<file path="config.mk">
export PLATFORM = asap7
export DESIGN_NAME = pc_int_ctrl
export DESIGN_NICKNAME = d
export VERILOG_FILES = /design/src/rtl/pc_int_pkg.sv /design/src/rtl/int_edge_latch.sv /design/src/rtl/pc_int_ctrl.sv
export SDC_FILE = /design/constraint.sdc
export NUM_CORES = 1
export LEC_CHECK = 0
export ABC_AREA = 0
export BUFFER_PORTS_ARGS = -buffer_cell BUFx3_ASAP7_75t_R
export CAP_MARGIN = 20
export CORE_MARGIN = 1
export CORE_UTILIZATION = 40
export CORNER = BC
export DETAILED_ROUTE_END_ITERATION = 8
export PLACE_DENSITY_LB_ADDON = 0.3
export SKIP_CTS_REPAIR_TIMING = 1
export SLEW_MARGIN = 20
export SYNTH_ARGS = -nofsm -noshare
export SYNTH_HDL_FRONTEND = slang
export SYNTH_SLANG_ARGS = --single-unit
</file>
<file path="constraint.sdc">
# times in ps, capacitances in fF
create_clock -name clk -period 345 [get_ports clk]
set_input_delay 17.25 -clock clk [delete_from_list [all_inputs] [get_ports clk]]
set_output_delay 17.25 -clock clk [all_outputs]
set_load 2 [all_outputs]
</file>
<file path="src/rtl/pc_int_pkg.sv">
`default_nettype none
// ============================================================================
// pc_int_pkg : shared defaults, ID width helper and backup stack entry type
// Rev 1.0
// ============================================================================
package pc_int_pkg;

  localparam int                    PC_W_DEF     = 27;
  localparam logic [PC_W_DEF-1:0]   PC_START_DEF = 27'hC02522;

  // Stack entries are sized for the widest supported PC and 32 sources.
  localparam int STK_PC_W = 32;
  localparam int STK_ID_W = 5;

  typedef struct packed {
    logic [STK_PC_W-1:0] pc;
    logic [STK_ID_W-1:0] id;
  } stack_entry_t;

  function automatic int id_width(input int n);
    return (n <= 1) ? 1 : $clog2(n);
  endfunction

endpackage
`default_nettype wire

</file>
<file path="src/rtl/int_edge_latch.sv">
`default_nettype none
// ============================================================================
// int_edge_latch : per-source rising-edge capture, pending set/clear, mask reg
// Rev 1.0
// ============================================================================
module int_edge_latch
  import pc_int_pkg::*;
#(
  parameter int NUM_INT = 8
) (
  input  logic               clk,
  input  logic               reset,
  input  logic [NUM_INT-1:0] int_in,
  input  logic               mask_we,
  input  logic [NUM_INT-1:0] mask_wdata,
  input  logic [NUM_INT-1:0] clr,
  output logic [NUM_INT-1:0] pending,
  output logic [NUM_INT-1:0] mask
);

  logic [NUM_INT-1:0] samp_q, samp_d;
  logic [NUM_INT-1:0] prev_q, prev_d;
  logic [NUM_INT-1:0] pend_q, pend_d;
  logic [NUM_INT-1:0] mask_q, mask_d;

  always_comb begin
    samp_d = int_in;
    prev_d = samp_q;
    // A fresh edge beats a same-cycle service clear.
    pend_d = (pend_q & ~clr) | (samp_q & ~prev_q);
    mask_d = mask_we ? mask_wdata : mask_q;
  end

  always_ff @(negedge clk) begin
    if (reset) begin
      samp_q <= '0;
      prev_q <= '0;
      pend_q <= '0;
      mask_q <= '1;
    end else begin
      samp_q <= samp_d;
      prev_q <= prev_d;
      pend_q <= pend_d;
      mask_q <= mask_d;
    end
  end

  assign pending = pend_q;
  assign mask    = mask_q;

endmodule
`default_nettype wire

</file>
<file path="src/rtl/pc_int_ctrl.sv">
`default_nettype none
// ============================================================================
// pc_int_ctrl : PC stepping with fixed-priority interrupt vectoring
// Optional priority-preemptive nesting via macro PC_INT_NEST_EN.  Rev 1.0
// ============================================================================
module pc_int_ctrl
  import pc_int_pkg::*;
#(
  parameter int              PC_W       = PC_W_DEF,
  parameter logic [PC_W-1:0] PC_START   = PC_W'(PC_START_DEF),
  parameter int              NUM_INT    = 8,
  parameter int              VEC_BASE   = 1,
  parameter int              NEST_DEPTH = 4,
  parameter int              ID_W       = id_width(NUM_INT)
) (
  input  logic               clk,
  input  logic               reset,
  input  logic               writeBack,
  input  logic               jump,
  input  logic               offset,
  input  logic [PC_W-1:0]    jump_addr,
  input  logic               reti,
  input  logic [NUM_INT-1:0] int_in,
  input  logic               mask_we,
  input  logic [NUM_INT-1:0] mask_wdata,
  output logic [PC_W-1:0]    pc_out,
  output logic [ID_W-1:0]    int_id,
  output logic               int_active,
  output logic [NUM_INT-1:0] pending
);

`ifdef PC_INT_NEST_EN
  localparam int DEPTH = NEST_DEPTH;
`else
  // Without nesting a single backup slot suffices whatever NEST_DEPTH says.
  localparam int DEPTH = (NEST_DEPTH > 0) ? 1 : 1;
`endif
  localparam int SP_W  = $clog2(DEPTH + 1);
  localparam int IDX_W = (DEPTH <= 1) ? 1 : $clog2(DEPTH);

  logic [PC_W-1:0]    pc_q, pc_d;
  logic [ID_W-1:0]    int_id_q, int_id_d;
  logic               int_active_q, int_active_d;
  logic               wb_q, wb_d;
  logic [SP_W-1:0]    sp_q, sp_d;
  stack_entry_t       stack_q [DEPTH];
  stack_entry_t       stack_d [DEPTH];

  logic [NUM_INT-1:0] mask, elig, clr;
  logic [ID_W-1:0]    win;
  logic               win_vld, gate;
  logic [IDX_W-1:0]   push_idx, pop_idx;
  logic [PC_W-1:0]    ret_pc;
  stack_entry_t       top;

  int_edge_latch #(.NUM_INT(NUM_INT)) u_edge (
    .clk        (clk),
    .reset      (reset),
    .int_in     (int_in),
    .mask_we    (mask_we),
    .mask_wdata (mask_wdata),
    .clr        (clr),
    .pending    (pending),
    .mask       (mask)
  );

  always_comb begin
    elig    = pending & mask & {NUM_INT{pc_q < PC_START}};
    win     = '0;
    win_vld = 1'b0;
    for (int i = NUM_INT - 1; i >= 0; i--) begin
      if (elig[i]) begin
        win     = ID_W'(i);
        win_vld = 1'b1;
      end
    end
  end

`ifdef PC_INT_NEST_EN
  assign gate = (sp_q == '0) || ((win < int_id_q) && (sp_q != SP_W'(DEPTH)));
`else
  assign gate = !int_active_q;
`endif

  // Index arithmetic wraps in IDX_W bits, so sp == DEPTH still pops the top slot.
  assign push_idx = sp_q[IDX_W-1:0];
  assign pop_idx  = push_idx - IDX_W'(1);
  assign top      = stack_q[pop_idx];
  assign ret_pc   = jump ? (offset ? pc_q + jump_addr : jump_addr) : pc_q + PC_W'(1);

  always_comb begin
    pc_d         = pc_q;
    int_id_d     = int_id_q;
    int_active_d = int_active_q;
    sp_d         = sp_q;
    stack_d      = stack_q;
    clr          = '0;
    wb_d         = writeBack;
    if (writeBack && !wb_q) begin
      if (reti && (sp_q != '0)) begin
        pc_d         = PC_W'(top.pc);
        int_id_d     = ID_W'(top.id);
        sp_d         = sp_q - SP_W'(1);
        int_active_d = (sp_q != SP_W'(1));
      end else if (reti) begin
        pc_d = pc_q + PC_W'(1);
      end else if (win_vld && gate) begin
        stack_d[push_idx] = '{pc: STK_PC_W'(ret_pc), id: STK_ID_W'(int_id_q)};
        sp_d              = sp_q + SP_W'(1);
        pc_d              = PC_W'(VEC_BASE) + PC_W'(win);
        int_id_d          = win;
        int_active_d      = 1'b1;
        clr               = NUM_INT'(1) << win;
      end else begin
        pc_d = ret_pc;
      end
    end
  end

  always_ff @(negedge clk) begin
    if (reset) begin
      pc_q         <= PC_START;
      int_id_q     <= '0;
      int_active_q <= 1'b0;
      wb_q         <= 1'b0;
      sp_q         <= '0;
      for (int i = 0; i < DEPTH; i++) stack_q[i] <= '0;
    end else begin
      pc_q         <= pc_d;
      int_id_q     <= int_id_d;
      int_active_q <= int_active_d;
      wb_q         <= wb_d;
      sp_q         <= sp_d;
      stack_q      <= stack_d;
    end
  end

  assign pc_out     = pc_q;
  assign int_id     = int_id_q;
  assign int_active = int_active_q;

endmodule
`default_nettype wire

</file>
Yosys cells after proc, flatten, opt, wreduce, memory -nomap -nowiden
Cells that the tools add are included.
- $add $sub $neg: 5
- order comparisons: 4
- equality and inequality tests: 1
- shifts and indexed selects: 1
- mux-type cells: 37
- bitwise logic cells: 10
- reductions and logical operators: 9
- operators by type and width (operator ; count):
    two-way mux 27 bit ; 5
    bitwise mux 37 bit ; 1
    two-way mux 37 bit ; 1
    two-way mux 3 bit ; 11
    AND 8 bit ; 4
    two-way mux 32 bit ; 1
    two-way mux 8 bit ; 4
    adder 27 x 1 -> 27 bit (second input constant) ; 1
    adder 27 bit ; 1
    less-than comparator 27 x 24 -> 1 bit (second input constant) ; 1
    inverter 8 bit ; 2
    two-way mux 1 bit ; 14
    OR 8 bit ; 1
    << shifter 1 x 3 -> 8 bit (first input constant) ; 1
    adder 1 x 3 -> 4 bit (first input constant) ; 1
    logical AND 1 bit ; 4
    AND reduction 4 bit ; 1
    inverter 1 bit ; 3
    AND reduction 3 bit ; 1
    zero test 1 bit ; 2
    less-than comparator 1 bit (second input constant) ; 2
    inequality test 2 x 1 -> 1 bit (second input constant) ; 1
    nonzero test 2 bit ; 1
    adder 1 bit (second input constant) ; 1
    other kinds (2) ; 2
- register bits: 102
- input bits: 50
- output and inout port bits: 39
- logic and storage cells: 78

Logic depth before layout (Yosys ltp)
Gate-level depths: netlist of run 1.
- word-level depth: 18
- depth in mapped cells: 17
- gate-level depth less buffers: 17

Cells and area by module
A second synthesis of run 1 with hierarchy kept.
- cells, all modules: 964
- area, all modules: 113.943 sq um
- by module, submodules not included (module ; times used ; cells each ; area an instance (sq um) ; sequential area each (sq um)):
    pc_int_ctrl ; 1 ; 846 ; 97.190 ; 18.371
    int_edge_latch ; 1 ; 118 ; 16.752 ; 9.331

==> results of run 1 <==
-- final cells by class --
cell class,count,area share
timing repair buffer,247,0.170
tap,122,0.0265
clock buffer,10,0.0101
multi-input combinational,672,0.547
sequential,95,0.208
inverter,94,0.0325
clock inverter,6,0.00598
-- flip-flops by register name, summed over array words and instances (netlist names) --
signal / count
stack_q: 30
pc_out: 27
u_edge.mask: 8
u_edge.pending: 8
u_edge.prev_d: 8
u_edge.prev_q: 8
int_id: 3
int_active: 1
push_idx: 1
wb_q: 1
-- per-layer routing --
metal,GRT usage,vias to the layer above
M7,0,-
M6,0,0
M5,0.0202,0
M4,0.0191,57
M3,0.187,513
M2,0.233,4909
M1,-,3579
-- stage by stage --
stage	instance area, µm²	instances	utilization	hold slack, ps
after floorplan	110	929	-	38.0
after global placement	129	1209	0.474	38.5
after detailed placement	129	1209	0.474	38.5
after CTS	131	1225	0.482	36.8
after global routing	134	1246	0.493	37.4
final	134	1246	0.493	36.6
-- layout by cell type, fill, tap and decap left out, types with 20 or more instances in the layout --
master	instances
OA21x2	42
DFFLQNx1	83
BUFx3	226
AO21x1	75
BUFx6f	20
AO221x1	22
AOI21x1	24
AND2x2	52
NAND2x1	84
OR3x1	36
OR2x2	36
INVx1	78
NOR2x1	28
AND3x1	39
OA211x2	42
XNOR2x2	65
-- power groups by stage --
stage / registers (mW) / logic (mW) / clock network [mW]
final: 0.487 / 0.649 / 0.282
after global routing: 0.490 / 0.675 / 0.294
after CTS: 0.488 / 0.629 / 0.284
after detailed placement: 0.502 / 0.627 / 0
after global placement: 0.502 / 0.626 / 0
after floorplan: 0.494 / 0.480 / 0
-- cell families (layout without fill, tap and decap cells) --
family	count (synthesis)	count (layout)	synth area share
adder cells (fa/ha/maj)	17	17	0.0217
AND/OR/NAND/NOR	319	319	0.262
XOR/XNOR	69	69	0.101
flip-flops	95	95	0.253
buffers and inverters	162	357	0.0841
AO/OA/AOI/OAI	267	267	0.279
-- critical path, delay by kind of cell --
kind / cells / cell delay [ps]
compound gates: 8 / 155
fa+ha+maj: 4 / 83
buf+inv: 3 / 33
xor+xnor: 1 / 21
simple gates: 1 / 13
-- path summary, 6_finish.rpt --
check / end / slack, ps
worst max-delay path: pc_out[23] / -110
worst min register to register: u_edge.prev_q[0] / 37
worst min-delay path: u_edge.prev_q[0] / 37
worst max register to register: pc_out[23] / -22
==> summary.txt, run 1 <==
Outcome
  • Status: finished, violations left
  • Failing checks: negative setup slack

Timing
  • Slew headroom: 0.704
  • Final setup viols: 49
  • Hold Fails Final Rpt: 0
  • Final Skew: between 4 and 5 ps
  • RSZ-0062 raised after global routing: true
  • Worst Setup Slack, final: -110 ps
  • Worst slew pin tran: between 90 and 100 ps
  • Max-slew violation count: 0
  • Post-route setup TNS: -3755 ps

Die
  • FP Rows: 61
  • Initial Util: 0.403
  • Ports: between 80 and 90
  • Die ar.: about 340 µm²
  • Chip Width: about 19 µm
  • Core region area: between 200 and 300 µm²
  • Die height: 18.6 µm

Pwr
  • Switching share of power: 0.345
  • Clock Power Share: 0.199
  • Pint: about 930 µW
  • Max IR drop VDD: about 5800 µV
  • Leak Pwr: about 98 nW
  • Power per standard cell area: roughly 11000 nW/µm²
  • Net Switching: approximately 490 µW
  • Flop pwr share: 0.344
  • Combinational share of power: 0.457
  • Total Power: around 1.4 mW

Final layout
  • Post-layout nets: between 1000 and 1500
  • Register area: ~28 µm²
  • Multi-input gate area: 73.3 µm²
  • Ant. Diodes: 0
  • Share of layout cells above drive strength 1: 0.508
  • P&R area growth vs syn: 22.2%
  • Fill count: 1421

Synthesis
  • Synth area leader: DFFLQNx1
  • Synthesized area: approximately 110 µm²
  • Commonest cells in the netlist: 95 x DFFLQNx1, 93 x INVx1, 84 x NAND2x1, 77 x AO21x1, 66 x BUFx2
  • Fraction of registers with async set/reset: 0
  • Synth cell types: 39
  • #FFs+latches synth: between 90 and 100
  • Yosys top cell area share: 0.253
  • Syn Inst Count: between 900 and 1000
  • Top post-synthesis cells by area: DFFLQNx1 25%, XNOR2x2 9.5%, NAND2x1 6.7%
  • Syn Nets: a little under 1000
  • Top-count cell post-synth: DFFLQNx1
  • Post-synthesis sequential area ratio: 0.253
  • Top FF cell, synth: DFFLQNx1
  • Avg Cell Area, Syn: about 0.12 µm²
  • YS warnings: 1

Setup path
  • CP Max Fanout: 3
  • Worst r2r src: pc_out[0]
  • CP max-delay cell: AO21x2
  • Arr. time, crit path: roughly 330 ps
  • CP endpoint kind: flop
  • Type of origin of the critical path: input pin
  • Critical path cell sequence: BUFx6f > AND2x4 > FAx1 > INVx1 > FAx1 > INVx1 > MAJx2 > MAJx2 > AO21x2 > AO211x2 > AO21x2 > AO21x1 > XNOR2x2 > OA21x2 > OA31x2 > AO221x1 > AO221x1
  • Crit path required time: about 220 ps
  • Crit-path max cell delay: ~23 ps
  • CP Class: input pin to flop
  • Crit path launch: jump_addr[0]
  • Reg2Reg Depth: 17

CTS
  • H-tree Lvls: 3
  • CTS root buffer: BUFx4
  • Total CTS buffers: 9
  • CTS clk-pin slew, worst paths: 21 ps
  • CTS tree: done
  • Clock Latency Late Sink: approximately 53 ps
  • Clk sinks: 95
  • Clock buffer depth: 2

Placement
  • Hpwl dp: around 2100 µm
  • Routability-driven placement congestion ratio: around 0.57
  • Pre-CTS setup slack: -166 ps
  • Number of port buffers: a little under 90

Route
  • WL M2: 1100 µm
  • Routed WL: ~2700 µm
  • Top sig layer: M5
  • M4 wire len: between 200 and 300 µm
  • 1st-iter DRT viols: 182
  • DR WL/cell: ~2.2 µm
  • M3 routed WL: between 1000 and 1500 µm
  • Antenna-violating nets left: 0
  • Via count: ~9100
  • Avg Vias per Cell: 7.27
  • TritonRoute pass-1 iters: 4
  • Residual DRC: 0

GRT
  • Largest net degree at the start of global routing: 43
  • First-pass GRT wire length: roughly 4200 µm
  • Number of global-route vias before repair: 8188
  • Total GRT Usage: 0.0944
  • Remaining Overflow, GRT: 0

Min path
  • Min-delay src: u_edge.prev_d[0]
  • Worst Hold Class: flop to flop
  • Hold-critical path depth: 1

Flow run
  • Maxcap violations: 0
No activity file was read; power rests on OpenSTA's default activity.
==> run 2, diff against run 1 <==
ABC_AREA = 1   (was 0)
clock period = 510 ps   (was 345 ps; I/O delays follow)
==> run 2 against run 1 <==
Compared with the run above:
- the flow now finishes without violations
- sequential power is 28% lower
- first-iteration DRC count decreased by 47%
- die area up 3.2%
- cell count fell by 4.6%
- critical endpoint is now pc_out[17]
- largest cell class unchanged
==> summary.txt, run 2 <==
Outcome
  • Status: completed

Pwr
  • Max IR drop VDD: about 2000 µV
  • Total Power: roughly 1.0 mW
  • Leak Pwr: between 70 and 80 nW
  • Power per standard cell area: roughly 8100 nW/µm²

Final layout
  • Post-layout nets: 1112
  • Ant. Diodes: 0
  • Most frequent cells in the layout: 123 x INVx1, 112 x NOR2x1, 111 x AO21x1
  • Register area: 27.7 µm²
  • Fin cells: 1189
  • Reg with most FFs: stack_q
  • Commonest non-fill, non-tap cell in the layout: INVx1
  • P&R area growth vs syn: 10.7%
  • Finished layout cell area: 126 µm²
  • Max FFs per register: 30
  • Multi-input gate area: around 76 µm²
  • Fill count: ~1500
  • Share of layout cells above drive strength 1: 0.296

Route
  • Top sig layer: M5
  • 1st-iter DRT viols: 97
  • Routed WL: ~2600 µm
  • Avg Vias per Cell: slightly above 7
  • TritonRoute pass-1 iters: 3
  • Via count: around 8500
  • M4 wire len: 173 µm
  • Antenna-violating nets left: 0
  • M3 routed WL: between 1000 and 1500 µm
  • Residual DRC: 0
  • WL M2: between 1000 and 1500 µm
  • DR WL/cell: 2.22 µm

Placement
  • Post-Place Cell Area: around 120 µm²
  • Routability-driven placement congestion ratio: roughly 0.6
  • Placed insts: roughly 1200
  • Pre-CTS setup slack: -40.9 ps
  • Number of port buffers: 88
  • Hpwl dp: 1960 µm

CTS
  • CTS tree: done
  • Clock Latency Late Sink: ~54 ps
  • Clock buffer depth: 2
  • H-tree Lvls: 3
  • Clk sinks: 95
  • CTS clk-pin slew, worst paths: 21 ps
  • CTS root buffer: BUFx4
  • Total CTS buffers: 9

Min path
  • Hold endpoint: u_edge.pending[2]
  • Hold-critical path depth: 1
  • Worst Hold Class: flop to flop
  • Min-delay src: u_edge.prev_q[2]

Synthesis
  • Top FF cell, synth: DFFLQNx1
  • Top post-synthesis cells by area: DFFLQNx1 24%, AOI21x1 9.5%, NOR2x1 8.6%
  • Synthesized area: between 100 and 150 µm²
  • Synth area leader: DFFLQNx1
  • Avg Cell Area, Syn: roughly 0.12 µm²
  • #FFs+latches synth: 95
  • Commonest cells in the netlist: 123 x INVx1, 112 x NOR2x1, 111 x AO21x1, 95 x DFFLQNx1, 93 x AOI21x1
  • Synth cell types: 37
  • Syn Inst Count: roughly 1000
  • Syn Nets: ~1000
  • Post-synthesis sequential area ratio: 0.244
  • Top-count cell post-synth: INVx1
  • YS warnings: 1
  • Fraction of registers with async set/reset: 0
  • Yosys top cell area share: 0.244

Setup path
  • Crit-path max cell delay: between 20 and 25 ps
  • Worst path top cell family by delay: compound AO/OA/AOI/OAI gates
  • CP endpoint kind: flop
  • Buf+Inv Stages, Crit Path: 2
  • CP max-delay cell: FAx1
  • Reg2reg end: stack_q[13]
  • Reg2Reg Depth: 15
  • CP Max Fanout: 5
  • Type of origin of the critical path: input pin
  • Worst r2r src: pc_out[17]
  • Arr. time, crit path: between 200 and 300 ps
  • Critical path cell sequence: BUFx3 > AND2x4 > FAx1 > INVx1 > FAx1 > NOR2x1 > OA21x2 > NAND2x1 > AOI21x1 > AOI21x1 > OAI21x1 > AND2x2 > OAI21x1 > NOR3x1 > OAI21x1 > AOI21x1
  • CP Class: input pin to flop
  • Reg2reg setup slack: 141 ps
  • Crit path required time: ~300 ps

Die
  • Core region area: 281 µm²
  • Ports: 89
  • Die height: 18.9 µm
  • Initial Util: 0.404
  • FP Rows: 62
  • Die ar.: 356 µm²
  • Chip Width: approximately 19 µm

Timing
  • RSZ-0062 raised after global routing: false
  • Max-slew violation count: 0
  • Hold Fails Final Rpt: 0
  • Final setup viols: 0
  • Hold slack final: 37.4 ps
  • Worst Setup Slack, final: between 10 and 15 ps
  • Final Skew: ~5 ps
  • Worst slew pin tran: around 150 ps
  • Slew headroom: 0.541

GRT
  • Total GRT Usage: 0.0897
  • First-pass GRT wire length: ~4000 µm
  • Largest net degree at the start of global routing: 47
  • Number of global-route vias before repair: around 7900
  • Remaining Overflow, GRT: 0

Flow run
  • Maxcap violations: 0
==> run 2: cell count changes after synthesis, sizes merged, moves of 15 or more <==
cell / before / now
AND3: 41 / 25
OA211: 42 / 6
OAI21: 19 / 70
AO21: 77 / 111
XNOR2: 65 / 11
AO32: 15 / 0
BUF: 68 / 49
AOI21: 24 / 93
OR2: 36 / 11
XOR2: 4 / 43
NOR2: 28 / 115
INV: 94 / 131
OR3: 38 / 1
AO221: 22 / 6
==> run 2: routing by layer <==
| layer | vias to the layer above | GRT usage |
|---|---|---|
| M1 | 3381 | - |
| M2 | 4663 | 0.213 |
| M3 | 361 | 0.183 |
| M4 | 75 | 0.0169 |
| M5 | 0 | 0.0209 |
| M6 | 0 | 0 |
| M7 | - | 0 |
==> run 2: layout make-up <==
type,count,area share
Inverter,131,0.0477
Clock buffer,10,0.0108
Clock inverter,6,0.0124
Multi-Input combinational cell,713,0.603
Sequential cell,95,0.220
Timing Repair Buffer,110,0.0774
Tap cell,124,0.0287
==> run 2: power breakdown <==
part	internal (mW)	total, mW	switching, mW
sequential	0.320	0.351	0.0309
clock	0.0821	0.206	0.124
combinational	0.198	0.462	0.263
==> run 2: worst reg2reg max path, stage delays in order (launching register included) <==
cell and delay, ps:
DFFLQNx1 65, NAND2x1 22, NOR2x1 15, NAND2x2 15
OAI21x1 14, NAND2x2 15, INVx2 7, NAND2x1 15
AO21x1 19, AND2x2 19, AOI21x1 23, NAND2x2 20
NOR2x2 28, INVx5 41, NAND2x1 18, OA211x2 27
==> run 2: metrics by stage <==
| step | TNS, ps | util |
|---|---|---|
| CTS | 0 | 0.448 |
| detailed placement | -829 | 0.437 |
| global route | 0 | 0.448 |
| floorplan | -42.1 | - |
| global placement | -728 | 0.437 |
| finish | 0 | 0.448 |
==> run 2: cell families (layout without fill, tap and decap cells) <==
kind of cell    Yosys count  count (layout)  synth area share
flops                    95              95             0.244
xor+xnor                 54              54            0.0762
buf+inv                 180             257            0.0895
simple gates            298             298             0.239
compound gates          350             350             0.338
fa+ha+maj                11              11            0.0140
==> run 2: how the worst max path moves through the flow <==
stage	start	endpoint	slack (ps)	depth (start not counted)
floorplan	jump_addr[0]	pc_out[17]	-12	15
global placement	jump_addr[0]	pc_out[17]	-36	16
detailed placement	jump_addr[0]	pc_out[17]	-41	16
CTS	jump_addr[0]	pc_out[17]	14	16
global route	jump_addr[0]	pc_out[17]	2	16
finish	jump_addr[0]	pc_out[17]	12	16
==> run 3, diff against run 2 <==
CELL_PAD_IN_SITES_DETAIL_PLACEMENT = 0   (was not set)
CELL_PAD_IN_SITES_GLOBAL_PLACEMENT = 1   (was not set)
==> run 3 against run 2 <==
Compared with the run above:
- critical path depth did not move
- setup slack gained 6.8 ps
- sequential power about the same
- cell count rose by 0.25%
- combinational power barely moved
- sequential share of layout area grew 0.11 points
- critical endpoint unchanged
- flip-flop and latch count unchanged
- utilization decreased by 0.23 points
- total power shrank 1.0%
- clock-buffer cell count grew 3
==> summary.txt, run 3 (synthesis gave the netlist of run 2 again) <==
Final layout
  • Fill count: between 1500 and 2000
  • Multi-input gate area: roughly 76 µm²
  • Ant. Diodes: 0
  • Post-layout nets: around 1100
  • Final core utilization: 0.445
  • Commonest non-fill, non-tap cell in the layout: INVx1
  • Most frequent cells in the layout: 123 x INVx1, 112 x NOR2x1, 111 x AO21x1
  • P&R area growth vs syn: 10.1%
  • Reg with most FFs: stack_q
  • Share of layout cells above drive strength 1: 0.298
  • Register area: between 20 and 30 µm²
  • Max FFs per register: 30

Setup path
  • CP endpoint kind: flop
  • Crit path required time: slightly below 300 ps
  • Arr. time, crit path: between 200 and 300 ps
  • CP Max Fanout: 5
  • Critical path cell sequence: BUFx3 > AND2x4 > FAx1 > INVx1 > FAx1 > NOR2x1 > OA21x2 > NAND2x1 > AOI21x1 > AOI21x1 > OAI21x1 > AND2x2 > OAI21x1 > NOR3x1 > OAI21x1 > AOI21x1
  • Type of origin of the critical path: input pin
  • Crit-path max cell delay: 24 ps
  • CP Class: input pin to flop
  • CP max-delay cell: FAx1

Pwr
  • Power per standard cell area: between 8000 and 9000 nW/µm²
  • Net Switching: around 410 µW
  • Max IR drop VDD: 1820 µV
  • Switching share of power: 0.403
  • Clock Power Share: 0.191
  • Pint: roughly 600 µW
  • Leak Pwr: between 70 and 80 nW
  • Combinational share of power: 0.461
  • Flop pwr share: 0.348

Timing
  • Hold slack final: roughly 36 ps
  • Worst slew pin tran: ~140 ps
  • RSZ-0062 raised after global routing: false
  • Slew headroom: 0.568
  • Max-slew violation count: 0
  • Final setup viols: 0
  • Final Skew: approximately 4.5 ps
  • Hold Fails Final Rpt: 0

Route
  • WL M2: 1160 µm
  • Routed WL: between 2000 and 3000 µm
  • TritonRoute pass-1 iters: 3
  • M4 wire len: around 160 µm
  • DR WL/cell: ~2.3 µm
  • M3 routed WL: between 1000 and 1500 µm
  • Residual DRC: 0
  • 1st-iter DRT viols: 90
  • Avg Vias per Cell: about 7.2
  • Via count: around 8500
  • Antenna-violating nets left: 0

CTS
  • CTS tree: done
  • Clock buffer depth: 2
  • CTS root buffer: BUFx4
  • Total CTS buffers: 9
  • H-tree Lvls: 3
  • Clock Latency Late Sink: around 54 ps
  • CTS clk-pin slew, worst paths: between 20 and 25 ps
  • Clk sinks: between 90 and 100

Min path
  • Worst Hold Class: flop to flop

Die
  • Ports: 89
  • FP Rows: just over 60
  • Initial Util: 0.404
  • Die ar.: around 360 µm²
  • Core region area: 281 µm²
  • Die height: 18.9 µm
  • Chip Width: 18.9 µm

GRT
  • Largest net degree at the start of global routing: 67
  • Remaining Overflow, GRT: 0
  • Number of global-route vias before repair: 7932
  • First-pass GRT wire length: about 4200 µm
  • Total GRT Usage: 0.0929

Outcome
  • Status: completed

Flow run
  • Maxcap violations: 0

Placement
  • Hpwl dp: 2010 µm
  • Routability-driven placement congestion ratio: approximately 0.57
  • Number of port buffers: slightly below 90
## run 3: changes by cell type in the layout (fill, tap and decap cells not counted), sizes merged
cell | previous run | this run
BUF | 120 | 126
CKINVDC | 4 | 0
INV | 133 | 134
## run 3: path summary, 6_finish.rpt
path                                        from          endpoint  cells past startpoint  slack, ps
worst max register to register        pc_out[17]       stack_q[27]                     15        149
worst min register to register  u_edge.prev_d[3]  u_edge.prev_q[3]                      1         36
worst min-delay path            u_edge.prev_d[3]  u_edge.prev_q[3]                      1         36
worst max-delay path                jump_addr[0]        pc_out[17]                     16         18
## run 3: routing by layer
layer / track usage / part of all wire
M5: 0.0186 / 0.022
M6: 0 / 0
M2: 0.224 / 0.43
M7: 0 / 0
M4: 0.0181 / 0.058
M3: 0.189 / 0.49
## run 3: cell type report
cell class                 count  area share
clock buffer                  13      0.0126
clock inverter                 3     0.00303
inverter                     131      0.0480
multi-input combinational    713       0.606
sequential                    95       0.221
tap                          124      0.0289
timing repair buffer         113      0.0804
## run 3: per-stage QoR
stage,instances,cell area (µm²),TNS (ps),power [mW],setup slack (ps)
after detailed placement,1176,123,-560,0.826,-32.5
after global placement,1176,123,-517,0.826,-30.0
after CTS,1192,125,0,1.01,21.6
final,1192,125,0,1.01,18.5
after global routing,1192,125,0,1.04,9.95
after floorplan,988,114,-42.1,0.752,-11.8
## run 3: power groups by stage
stage          sequential (mW)  combinational [mW]  clock [mW]
6_report                 0.351               0.464       0.193
5_1_grt                  0.353               0.486       0.203
3_3_place_gp             0.361               0.465           0
2_1_floorplan            0.353               0.399           0
4_1_cts                  0.351               0.466       0.194
3_5_place_dp             0.361               0.465           0
## run 3: worst max-delay path, delay by kind of cell
kind / cells / cell delay [ps]
compound gates: 7 / 110
simple gates: 5 / 69
fa+ha+maj: 2 / 42
buf+inv: 2 / 27
